<file path="config.mk">
export PLATFORM = asap7
export DESIGN_NAME = ram_march_tester
export DESIGN_NICKNAME = d
export VERILOG_FILES = /design/src/rtl/ram_march_tester.sv
export SDC_FILE = /design/constraint.sdc
export NUM_CORES = 1
export LEC_CHECK = 0
export BUFFER_PORTS_ARGS = -buffer_cell BUFx2_ASAP7_75t_R
export CAP_MARGIN = 15
export CORE_ASPECT_RATIO = 0.9
export CORE_MARGIN = 1
export CORE_UTILIZATION = 42
export CORNER = BC
export CTS_BUF_LIST = BUFx4_ASAP7_75t_R
export DETAILED_ROUTE_END_ITERATION = 8
export PLACE_DENSITY = 0.6
export SYNTH_ARGS = -nofsm -noshare
export SYNTH_HDL_FRONTEND = slang
export SYNTH_SLANG_ARGS = --single-unit
</file>
<file path="constraint.sdc">
# times in ps, capacitances in fF
create_clock -name clk -period 650 [get_ports clk]
set_input_delay 65 -clock clk [delete_from_list [all_inputs] [get_ports clk]]
set_output_delay 65 -clock clk [all_outputs]
set_load 2 [all_outputs]
</file>
<file path="src/rtl/ram_march_tester.sv">
`default_nettype none
// ============================================================================
//  Module      : ram_march_tester
//  Description : March C- test controller for a write-strobe-clocked RAM.
//                Drives wr/din/addr, checks the combinational read data and
//                reports pass/fail plus the first failing location.
//  Revision    : 1.0 - initial release
// ============================================================================
module ram_march_tester #(
  parameter int DEPTH  = 4,
  parameter int WIDTH  = 2,
  parameter int AWIDTH = $clog2(DEPTH)
) (
  input  logic              clk,
  input  logic              rst,
  input  logic              start,
  output logic              busy,
  output logic              done,
  output logic              pass,
  output logic [AWIDTH-1:0] fail_addr,
  output logic [2:0]        fail_elem,
  output logic [WIDTH-1:0]  fail_data,
  output logic              mem_wr,
  output logic [WIDTH-1:0]  mem_din,
  output logic [AWIDTH-1:0] mem_addr,
  input  logic [WIDTH-1:0]  mem_dout
);

  typedef enum logic [2:0] {
    S_IDLE     = 3'd0,
    S_W_SETUP  = 3'd1,
    S_W_STROBE = 3'd2,
    S_R_ADDR   = 3'd3,
    S_R_CHECK  = 3'd4,
    S_FINISH   = 3'd5
  } state_t;

  localparam logic [AWIDTH-1:0] c_addr_last = AWIDTH'(DEPTH - 1);
  localparam logic [AWIDTH-1:0] c_addr_one  = AWIDTH'(1);
  localparam logic [2:0]        c_elem_last = 3'd5;
  localparam logic [WIDTH-1:0]  c_d0        = {WIDTH{1'b0}};
  localparam logic [WIDTH-1:0]  c_d1        = {WIDTH{1'b1}};

  // Elements 3 and 4 walk the address space downwards.
  function automatic logic elem_down(input logic [2:0] e);
    return (e == 3'd3) || (e == 3'd4);
  endfunction

  // Elements 1..4 are read-then-write; 0 is write-only and 5 read-only.
  function automatic logic elem_two_ops(input logic [2:0] e);
    return (e != 3'd0) && (e != c_elem_last);
  endfunction

  // Background expected on reads: D1 in elements 2 and 4, else D0.
  function automatic logic [WIDTH-1:0] rd_bg(input logic [2:0] e);
    return ((e == 3'd2) || (e == 3'd4)) ? c_d1 : c_d0;
  endfunction

  // Background written: D1 in elements 1 and 3, else D0.
  function automatic logic [WIDTH-1:0] wr_bg(input logic [2:0] e);
    return ((e == 3'd1) || (e == 3'd3)) ? c_d1 : c_d0;
  endfunction

  state_t            state_q, state_d;
  logic [2:0]        elem_q, elem_d;
  logic [AWIDTH-1:0] addr_q, addr_d;
  logic              op_q, op_d;
  logic [WIDTH-1:0]  din_q, din_d;
  logic              busy_q, busy_d;
  logic              done_q, done_d;
  logic              mem_wr_q, mem_wr_d;
  logic              pass_q, pass_d;
  logic [AWIDTH-1:0] fail_addr_q, fail_addr_d;
  logic [2:0]        fail_elem_q, fail_elem_d;
  logic [WIDTH-1:0]  fail_data_q, fail_data_d;

  logic              op_done;
  logic              last_addr;

  // Next-state, counter sequencing and registered-output decode.
  always_comb begin
    state_d     = state_q;
    elem_d      = elem_q;
    addr_d      = addr_q;
    op_d        = op_q;
    din_d       = din_q;
    pass_d      = pass_q;
    fail_addr_d = fail_addr_q;
    fail_elem_d = fail_elem_q;
    fail_data_d = fail_data_q;
    op_done     = 1'b0;
    last_addr   = elem_down(elem_q) ? (addr_q == '0) : (addr_q == c_addr_last);

    case (state_q)
      S_IDLE: begin
        if (start) begin
          state_d     = S_W_SETUP;
          elem_d      = 3'd0;
          addr_d      = '0;
          op_d        = 1'b0;
          pass_d      = 1'b0;
          fail_addr_d = '0;
          fail_elem_d = 3'd0;
          fail_data_d = '0;
        end
      end
      S_W_SETUP:  state_d = S_W_STROBE;
      S_W_STROBE: op_done = 1'b1;
      S_R_ADDR:   state_d = S_R_CHECK;
      S_R_CHECK: begin
        if (mem_dout != rd_bg(elem_q)) begin
          // First mismatch: latch the location and stop without more writes.
          state_d     = S_FINISH;
          fail_addr_d = addr_q;
          fail_elem_d = elem_q;
          fail_data_d = mem_dout;
        end else begin
          op_done = 1'b1;
        end
      end
      S_FINISH: state_d = S_IDLE;
      default:  state_d = S_IDLE;
    endcase

    if (op_done) begin
      if (elem_two_ops(elem_q) && !op_q) begin
        // Second op of a read/write element is always the write.
        op_d    = 1'b1;
        state_d = S_W_SETUP;
      end else begin
        op_d = 1'b0;
        if (last_addr) begin
          if (elem_q == c_elem_last) begin
            state_d = S_FINISH;
            pass_d  = 1'b1;
          end else begin
            // Every element after e0 opens with a read.
            elem_d  = elem_q + 3'd1;
            addr_d  = elem_down(elem_d) ? c_addr_last : '0;
            state_d = S_R_ADDR;
          end
        end else begin
          addr_d  = elem_down(elem_q) ? (addr_q - c_addr_one) : (addr_q + c_addr_one);
          state_d = (elem_q == 3'd0) ? S_W_SETUP : S_R_ADDR;
        end
      end
    end

    if (state_d == S_W_SETUP) begin
      din_d = wr_bg(elem_d);
    end

    busy_d   = (state_d == S_W_SETUP) || (state_d == S_W_STROBE) ||
               (state_d == S_R_ADDR)  || (state_d == S_R_CHECK);
    done_d   = (state_d == S_FINISH);
    mem_wr_d = (state_d == S_W_STROBE);
  end

  // State, counters, result and output registers.
  always_ff @(posedge clk) begin
    if (rst) begin
      state_q     <= S_IDLE;
      elem_q      <= 3'd0;
      addr_q      <= '0;
      op_q        <= 1'b0;
      din_q       <= '0;
      busy_q      <= 1'b0;
      done_q      <= 1'b0;
      mem_wr_q    <= 1'b0;
      pass_q      <= 1'b0;
      fail_addr_q <= '0;
      fail_elem_q <= 3'd0;
      fail_data_q <= '0;
    end else begin
      state_q     <= state_d;
      elem_q      <= elem_d;
      addr_q      <= addr_d;
      op_q        <= op_d;
      din_q       <= din_d;
      busy_q      <= busy_d;
      done_q      <= done_d;
      mem_wr_q    <= mem_wr_d;
      pass_q      <= pass_d;
      fail_addr_q <= fail_addr_d;
      fail_elem_q <= fail_elem_d;
      fail_data_q <= fail_data_d;
    end
  end

  assign busy      = busy_q;
  assign done      = done_q;
  assign pass      = pass_q;
  assign fail_addr = fail_addr_q;
  assign fail_elem = fail_elem_q;
  assign fail_data = fail_data_q;
  assign mem_wr    = mem_wr_q;
  assign mem_din   = din_q;
  assign mem_addr  = addr_q;

endmodule
`default_nettype wire
</file>
* Word-level counts from Yosys, hierarchy flattened
Cells that the tools add are included. W data, S select, Z words.
Word-level totals: flip-flop bits (word level) 22, latch bits 0, memory bits (writable) 0, bits in read-only memories 0, bits of input ports 5, output and inout bits 15, logic and storage cells 101, memories 0
Cells by class: add/subtract/negate cells 3, multipliers 0, div/mod/pow operators 0, $lt $le $gt $ge 0, equality and inequality tests 22, shifts and indexed selects 0, multiplexer cells 45, bitwise logic cells 0, reduce and logical (&&, ||, !) cells 19
Operators with widths (number):
- $mux W3 | 14
- $mux W2 | 14
- $eq A3 B2 Y1 const B | 8
- $eq A3 B3 Y1 const B | 6
- $pmux W3 S5 | 1
- $mux W1 | 12
- $eq A3 B1 Y1 const B | 3
- $pmux W2 S2 | 2
- $logic_or A1 B1 Y1 | 7
- $logic_not A3 Y1 | 2
- $pmux W3 S2 | 1
- $reduce_bool A2 Y1 | 3
- $ne A2 B2 Y1 const B | 2
- $add A3 B1 Y3 const B | 1
- $ne A3 B3 Y1 const B | 1
- $reduce_and A3 Y1 | 1
- $reduce_bool A3 Y1 | 1
- $add A2 B1 Y2 const B | 1
- $eq A2 B2 Y1 const B | 1
- $logic_and A1 B1 Y1 | 2
- $logic_not A2 Y1 | 1
- $ne A2 B2 Y1 | 1
- $pmux W1 S2 | 1
- $reduce_and A2 Y1 | 1
- 2 further kinds | 2

* Longest topological paths before layout
Gate-level depths: netlist of the first run.
depth in word-level cells 11, depth in mapped cells 9, depth with buffers taken out 7

* Least setup slack after synthesis of the first run
No wires, ideal clock.
path type input -> register, start point input mem_dout[0], end point register elem_q[1], setup time 15.2 ps, arrival time 216.0 ps, required time 634.8 ps, setup slack 418.8 ps, stages 7, path buffers 0, cells stage by stage OR2x2 OR3x1 OA222x2 AOI211x1 NAND2x2 OAI21x1 OA211x2
Between the ends: word-level cells in the longest chain between the ends 4
Ends and longest elaborated chain:
- start, declared | RTL line 26 | input logic [WIDTH-1:0] mem_dout
- $ne A2 B2 Y1 | RTL line 111 | if (mem_dout != rd_bg(elem_q)) begin
- $mux W1 | RTL line 111
- $pmux W1 S2 | RTL line 94 | case (state_q)
- $mux W3 | RTL line 125 | if (op_done) begin
- end signal, assigned | RTL line 176 | elem_q <= elem_d;
- end, declared | RTL line 65 | logic [2:0] elem_q, elem_d;
Every way passes these cells. A chain may end at the register's enable or synchronous reset.

* Final worst setup path of the first run
start point register elem_q[2], end point register elem_q[1]
Between the ends: word-level cells in the longest chain between the ends 7, elaborated cells on any way between the ends 19, classes of those cells eq/ne (6); mux (8); reduce/logical (5)
Ends and longest elaborated chain:
- $eq A3 B2 Y1 / $eq A3 B3 Y1 (equally long branches) | RTL line 56, 46
- $logic_or A1 B1 Y1 | RTL line 56 | return ((e == 3'd2) || (e == 3'd4)) ? c_d1 : c_d0;
- $mux W2 | RTL line 56
- $ne A2 B2 Y1 | RTL line 111
- $mux W1 | RTL line 111
- $pmux W1 S2 | RTL line 94
- $mux W3 (*) | RTL line 125
Mark *: on every way between the ends. The rest lies on a longest branch, timed or not.

==> run_results.csv, run 1 <==
group,metric,value,unit
clock_network,cts_max_path_bufs,2,
layout,layoutNonFillerInstCount,213,
power_and_ir_drop,cellInternalPower,0.0000674,W
routing,drt_drc_violations_left,0,
global_route,global_route.usage.total,5.78,%
timing,report.final.setup_viol,0,
global_route,grt_first_pass_wirelength,548,microns
global_route,globalRoute.totalOverflow,0,
worst_setup_path,crit_path_start_kind,"flip-flop",
layout,finalInstanceArea,20.6,sq um
run_status,outcome,"completed",
worst_setup_path,worst-endpoint-required,684,ps
flow_run,max-cap-violations,0,
yosys,synth_area_leader_cell,"DFFHQNx1_ASAP7_75t_R",
power_and_ir_drop,vdd_ir_drop_max,1650,uV
power_and_ir_drop,powerDensity,4540,nW/um^2
layout,layout-drive-gt1-share,32.0,%
clock_network,post_cts.resized_instances,0,
min_path,min_delay_path_depth,2,
worst_setup_path,worst_setup_path_end_kind,"flip-flop",
placed_design,post-place-cells,209,
yosys,ys_ff_latch,21,
floorplanning,die_h,8.28,microns
timing,slew_headroom,72.2,%
worst_setup_path,critical-path-slowest-cell,"DFFHQNx1_ASAP7_75t_R",
layout,finalNetCount,175,
clock_network,cts_made_buffers,3,
worst_setup_path,rr_worst_depth,7,
clock_network,cts_post_setup_buffers_inserted,0,
worst_setup_path,worstPathCellList,"XOR2x1, AND2x2, OA222x2, AOI211x1, NAND2x2, OAI21x1, OA211x2",
power_and_ir_drop,reg_power_share,55.1,%
routing,wire_per_inst,1.55,microns
layout,num_antenna_cells,0,
timing,timing_max_transition_violations_final,0,
routing,drtAntennaViolNets,0,
yosys,ys.warnings.count,1,
placed_design,io_buffers,19,
yosys,ys_async_sr_fraction,0,%
floorplanning,dieArea,74.3,sq um
timing,max_freq,3.87,GHz
placed_design,globalplace.congestion,0.488,
clock_network,worst_skew_pair.late_latency,40,ps
placed_design,place.detailed.hpwl,247,microns
routing,firstDrtPassIters,2,
worst_setup_path,crit_type,"reg2reg",
floorplanning,placement_rows,22,
routing,first_iter_violations,29,
yosys,synth.net_count,161,
yosys,synth_top_cell_area_share,33.3,%
yosys,dominant_synthesized_flop_cell,"DFFHQNx1_ASAP7_75t_R",
routing,drt-vias-per-instance,6.22,
yosys,syn_area,18.4,sq um
timing,final.hold.worst_slack,48.7,ps
clock_network,cts_tree,"built",
yosys,post_synth.cell_area_avg,0.118,sq um
power_and_ir_drop,comb_power_share,15.2,%
yosys,post_synth_most_frequent_cells,"INVx1_ASAP7_75t_R, DFFHQNx1_ASAP7_75t_R, NOR2x1_ASAP7_75t_R, AND2x2_ASAP7_75t_R",
yosys,yosys.cell_count.top_type,"INVx1_ASAP7_75t_R",
routing,route.vias.total,1324,
yosys,synth_top_cells_by_area,"DFFHQNx1_ASAP7_75t_R, NOR2x1_ASAP7_75t_R, OAI21x1_ASAP7_75t_R",
layout,final_core_util,50.1,%
clock_network,clk_root_buffer_cell,"BUFx4_ASAP7_75t_R",
power_and_ir_drop,clock_power_share,29.7,%
clock_network,clock_sink_count,21,
clock_network,post_cts_hold_buffer_count,0,
min_path,hold_path_class,"reg2reg",
floorplanning,number_of_placed_i_o_pins,20,
yosys,synth_seq_area_share,33.3,%
clock_network,htree_num_levels,1,
timing,worst_slew_pin_slew,88.9,ps
clock_network,clk_pin_slew,19,ps
timing,post-route-min-period,258,ps
power_and_ir_drop,netSwitchingFraction,27.8,%
timing,skew,2.26,ps
worst_setup_path,cp.arrival,292,ps
floorplanning,initial_cell_density_of_the_core,44.8,%
global_route,grt_pass1_vias,1224,
timing,fin_crit_sh,39.7,%
timing,rsz0062_at_grt,"no",
worst_setup_path,timing.critical_path.slowest_cell_delay,71,ps
layout,layout-area-overhead-vs-synth,11.7,%
placed_design,placed_area,20.2,sq um
yosys,post_synth_num_cell_types,30,
power_and_ir_drop,cellLeakagePower,13.0,nW
worst_setup_path,crit_fanout,14,
yosys,syn-instance-count,156,
routing,drt-total-wl,330,microns
floorplanning,floorplan.core_area,41.1,sq um
global_route,grt_max_degree,15,
timing,setup-tns-final,0,ps
timing,final_hold_viol_count,0,
power_and_ir_drop,p_sw,0.0000259,W
worst_setup_path,timing.reg2reg.setup_slack,392,ps
floorplanning,horiz_die_dim,8.98,microns
metrics by stage:
step	worst slack (ps)	total power, W
after floorplan	419	0.0000653
after global placement	393	0.0000674
after detailed placement	391	0.0000675
after CTS	395	0.0000942
after global routing	385	0.0000959
final	392	0.0000933
final timing paths:
check | startpoint | to
max | elem_q[2] | elem_q[1]
min | fail_addr[1] | fail_addr[1]
max reg2reg | elem_q[2] | elem_q[1]
min reg2reg | fail_addr[1] | fail_addr[1]
cells in the final DEF, fill, tap and decap left out, types with 2 or more instances in the layout:
| cell | instances |
|---|---|
| OR4x1_ASAP7_75t_R | 3 |
| DFFHQNx1_ASAP7_75t_R | 21 |
| BUFx2_ASAP7_75t_R | 19 |
| AND3x1_ASAP7_75t_R | 5 |
| OA21x2_ASAP7_75t_R | 10 |
| OAI21x1_ASAP7_75t_R | 10 |
| AO32x1_ASAP7_75t_R | 3 |
| AND2x2_ASAP7_75t_R | 11 |
| INVx1_ASAP7_75t_R | 23 |
| OR2x2_ASAP7_75t_R | 4 |
| NAND2x1_ASAP7_75t_R | 5 |
| NAND2x2_ASAP7_75t_R | 2 |
| BUFx4_ASAP7_75t_R | 3 |
| NOR2x1_ASAP7_75t_R | 15 |
| OA211x2_ASAP7_75t_R | 2 |
| OR3x1_ASAP7_75t_R | 10 |
| AO21x1_ASAP7_75t_R | 8 |
| AOI21x1_ASAP7_75t_R | 4 |
area by class of cell:
type	instances	area [sq um]
Clock buffer	3	0.306
Clock inverter	1	0.0583
Fill cell	226	20.5
Inverter	23	1.01
Multi-Input combinational cell	102	10.4
Sequential cell	21	6.12
Tap cell	44	1.28
Timing Repair Buffer	19	1.39
power by group through the flow:
stage / clock network [W] / logic, W / registers, W
after floorplan: 0 / 0.0000125 / 0.0000527
after global placement: 0 / 0.0000142 / 0.0000533
after detailed placement: 0 / 0.0000142 / 0.0000533
after CTS: 0.0000286 / 0.0000142 / 0.0000514
after global routing: 0.0000296 / 0.0000149 / 0.0000515
final: 0.0000277 / 0.0000142 / 0.0000514
worst max-delay path, delay by kind of cell, from the launching register on:
kind / cells / cell delay, ps
simple gates: 2 / 39
compound gates: 4 / 104
flops: 1 / 71
xor+xnor: 1 / 33
sequential cells by signal, indices dropped and copies added (netlist names), 2 cells and up:
register	flops
elem_q	3
state_q	3
fail_elem	3
fail_data	2
fail_addr	2
mem_addr	2
routing by layer:
layer	wire [microns]	track usage, %
M2	139	12.6
M3	158	11.7
M4	23	1.94
M5	9	1.71
M6	0	0
M7	0	0
cell families after synthesis:
logic type,share of synthesized area (%)
AO/OA/AOI/OAI,24.1
XOR/XNOR,1.82
buffers and inverters,10.2
flip-flops,33.3
AND/OR/NAND/NOR,30.6
Note: power is estimated with default switching activity, not from simulation.
==> run 2, diff against run 1 <==
Clock period 650 ps to 262 ps, I/O delays scaled along.
==> run 2 against run 1 <==
  * Maximum frequency is 12% higher
  * Sequential cell count stayed put
  * Die area stayed put
  * Critical endpoint unchanged
  * Critical path depth is the same
  * Sequential share of layout area decreased by 0.74 points
  * Register-to-register slack worse by 360 ps
  * Non-clock buffer count up 6
  * Sequential power increased by 150%
==> run_results.csv, run 2 (synthesis gave the netlist of run 1 again) <==
group,metric,value,unit
run_status,outcome,"completed",
global_route,global_route.usage.total,5.92,%
placed_design,place.detailed.hpwl,253,microns
worst_setup_path,worst-endpoint-required,295,ps
clock_network,clk_root_buffer_cell,"BUFx4_ASAP7_75t_R",
timing,worst_slew_pin_slew,70.8,ps
timing,max_freq,4.35,GHz
flow_run,max-cap-violations,0,
placed_design,globalplace.congestion,0.480,
timing,timing_max_transition_violations_final,0,
floorplanning,die_h,8.28,microns
placed_design,io_buffers,19,
routing,firstDrtPassIters,2,
power_and_ir_drop,comb_power_share,15.8,%
clock_network,cts_post_setup_buffers_inserted,0,
clock_network,post_cts.resized_instances,0,
worst_setup_path,path_delay_family,"compound AO/OA/AOI/OAI gates",
layout,mostFrequentLayoutCells,"INVx1_ASAP7_75t_R, DFFHQNx1_ASAP7_75t_R, BUFx2_ASAP7_75t_R",
clock_network,worst_skew_pair.late_latency,39,ps
clock_network,cts_tree,"built",
worst_setup_path,crit_path_start_kind,"flip-flop",
floorplanning,floorplan.core_area,41.1,sq um
layout,fillerInstances,237,
worst_setup_path,crit_fanout,8,
routing,first_iter_violations,33,
global_route,grt_max_degree,15,
timing,final.hold.worst_slack,11.8,ps
timing,report.final.setup_viol,0,
worst_setup_path,timing.critical_path.slowest_cell_delay,61,ps
timing,rsz0062_at_grt,"no",
timing,slew_headroom,77.9,%
min_path,hold_path_class,"in2reg",
power_and_ir_drop,vdd_ir_drop_max,2690,uV
power_and_ir_drop,cellLeakagePower,13.8,nW
routing,drtAntennaViolNets,0,
power_and_ir_drop,p_sw,0.0000641,W
routing,top_signal_layer_used,"M5",
layout,layout_commonest_cell,"INVx1_ASAP7_75t_R",
floorplanning,number_of_placed_i_o_pins,20,
timing,fin_crit_sh,87.8,%
power_and_ir_drop,reg_power_share,54.7,%
timing,post-route-min-period,230,ps
routing,drt-total-wl,328,microns
worst_setup_path,worstPathCellList,"XOR2x1, AND2x2, OA222x2, AOI211x1, BUFx3, OAI21x1, OA211x2",
routing,drt-m2-wl,134,microns
clock_network,clock_sink_count,21,
layout,seqCellArea,6.12,sq um
routing,m3WireLength,161,microns
global_route,globalRoute.totalOverflow,0,
power_and_ir_drop,netSwitchingFraction,27.6,%
layout,multi_input_area,10.4,sq um
worst_setup_path,worst_setup_path_end_kind,"flip-flop",
worst_setup_path,crit_type,"reg2reg",
worst_setup_path,cp.arrival,263,ps
floorplanning,initial_cell_density_of_the_core,44.8,%
layout,layout-drive-gt1-share,34.3,%
clock_network,clk_pin_slew,18,ps
layout,finalNetCount,181,
clock_network,htree_num_levels,1,
routing,drt-vias-per-instance,6.05,
clock_network,cts_max_path_bufs,2,
power_and_ir_drop,powerDensity,11000,nW/um^2
routing,route.vias.total,1326,
floorplanning,dieArea,74.3,sq um
floorplanning,horiz_die_dim,8.98,microns
routing,wire_per_inst,1.50,microns
worst_setup_path,critical_path.n_buffers_inverters,1,
routing,m4WireLength,23,microns
routing,drt_drc_violations_left,0,
floorplanning,placement_rows,22,
global_route,grt_first_pass_wirelength,563,microns
timing,setup-tns-final,0,ps
clock_network,post_cts_hold_buffer_count,0,
layout,num_antenna_cells,0,
global_route,grt_pass1_vias,1282,
power_and_ir_drop,clock_power_share,29.5,%
power_and_ir_drop,cellInternalPower,0.000168,W
clock_network,cts_made_buffers,3,
layout,layout-area-overhead-vs-synth,14.6,%
timing,final_hold_viol_count,0,
worst_setup_path,critical-path-slowest-cell,"DFFHQNx1_ASAP7_75t_R",
timing,skew,2.12,ps
## run 2: changes by cell type in the layout (fill, tap and decap cells not counted)
cell / change
BUFx3_ASAP7_75t_R: +6
## run 2: layout make-up
class / count / area share, %
clock inverter: 1 / 0.277
tap: 44 / 6.09
clock buffer: 3 / 1.45
timing repair buffer: 25 / 9.06
inverter: 23 / 4.77
sequential: 21 / 29.0
multi-input combinational: 102 / 49.3
## run 2: worst register-to-register path: stages (launching register included)
cell and delay, ps:
DFFHQNx1_ASAP7_75t_R 61, XOR2x1_ASAP7_75t_R 25, AND2x2_ASAP7_75t_R 20, OA222x2_ASAP7_75t_R 34, AOI211x1_ASAP7_75t_R 27, BUFx3_ASAP7_75t_R 28
OAI21x1_ASAP7_75t_R 9, OA211x2_ASAP7_75t_R 19
## run 2: routing by layer
| layer | up-vias | global-route usage [%] |
|---|---|---|
| M7 | - | 0 |
| M3 | 55 | 12.0 |
| M4 | 12 | 1.82 |
| M5 | 0 | 1.77 |
| M1 | 554 | - |
| M2 | 705 | 13.0 |
| M6 | 0 | 0 |
## run 2: per-stage QoR
stage	utilization, %	instance area, sq um	total power [W]	setup WS [ps]	std cells
detailed placement	50.5	20.7	0.000168	28.8	215
finish	51.3	21.1	0.000232	32.0	219
CTS	51.3	21.1	0.000234	33.2	219
floorplan	-	18.4	0.000162	36.2	156
global placement	50.5	20.7	0.000169	30.5	215
global route	51.3	21.1	0.000239	24.9	219
## run 2: final timing paths
check               start  slack, ps  cells past startpoint           end
max             elem_q[1]         32                      7     elem_q[1]
min                   rst         12                      2     elem_q[2]
max reg2reg     elem_q[1]         32                      7     elem_q[1]
min reg2reg  fail_elem[2]         49                      2  fail_elem[2]
## run 2: power groups by stage
stage               Combinational (W)  Sequential (W)  Clock [W]
global placement            0.0000369        0.000132          0
CTS                         0.0000369        0.000127  0.0000704
floorplan                   0.0000311        0.000131          0
global route                0.0000386        0.000127  0.0000731
detailed placement          0.0000367        0.000132          0
finish                      0.0000368        0.000127  0.0000685
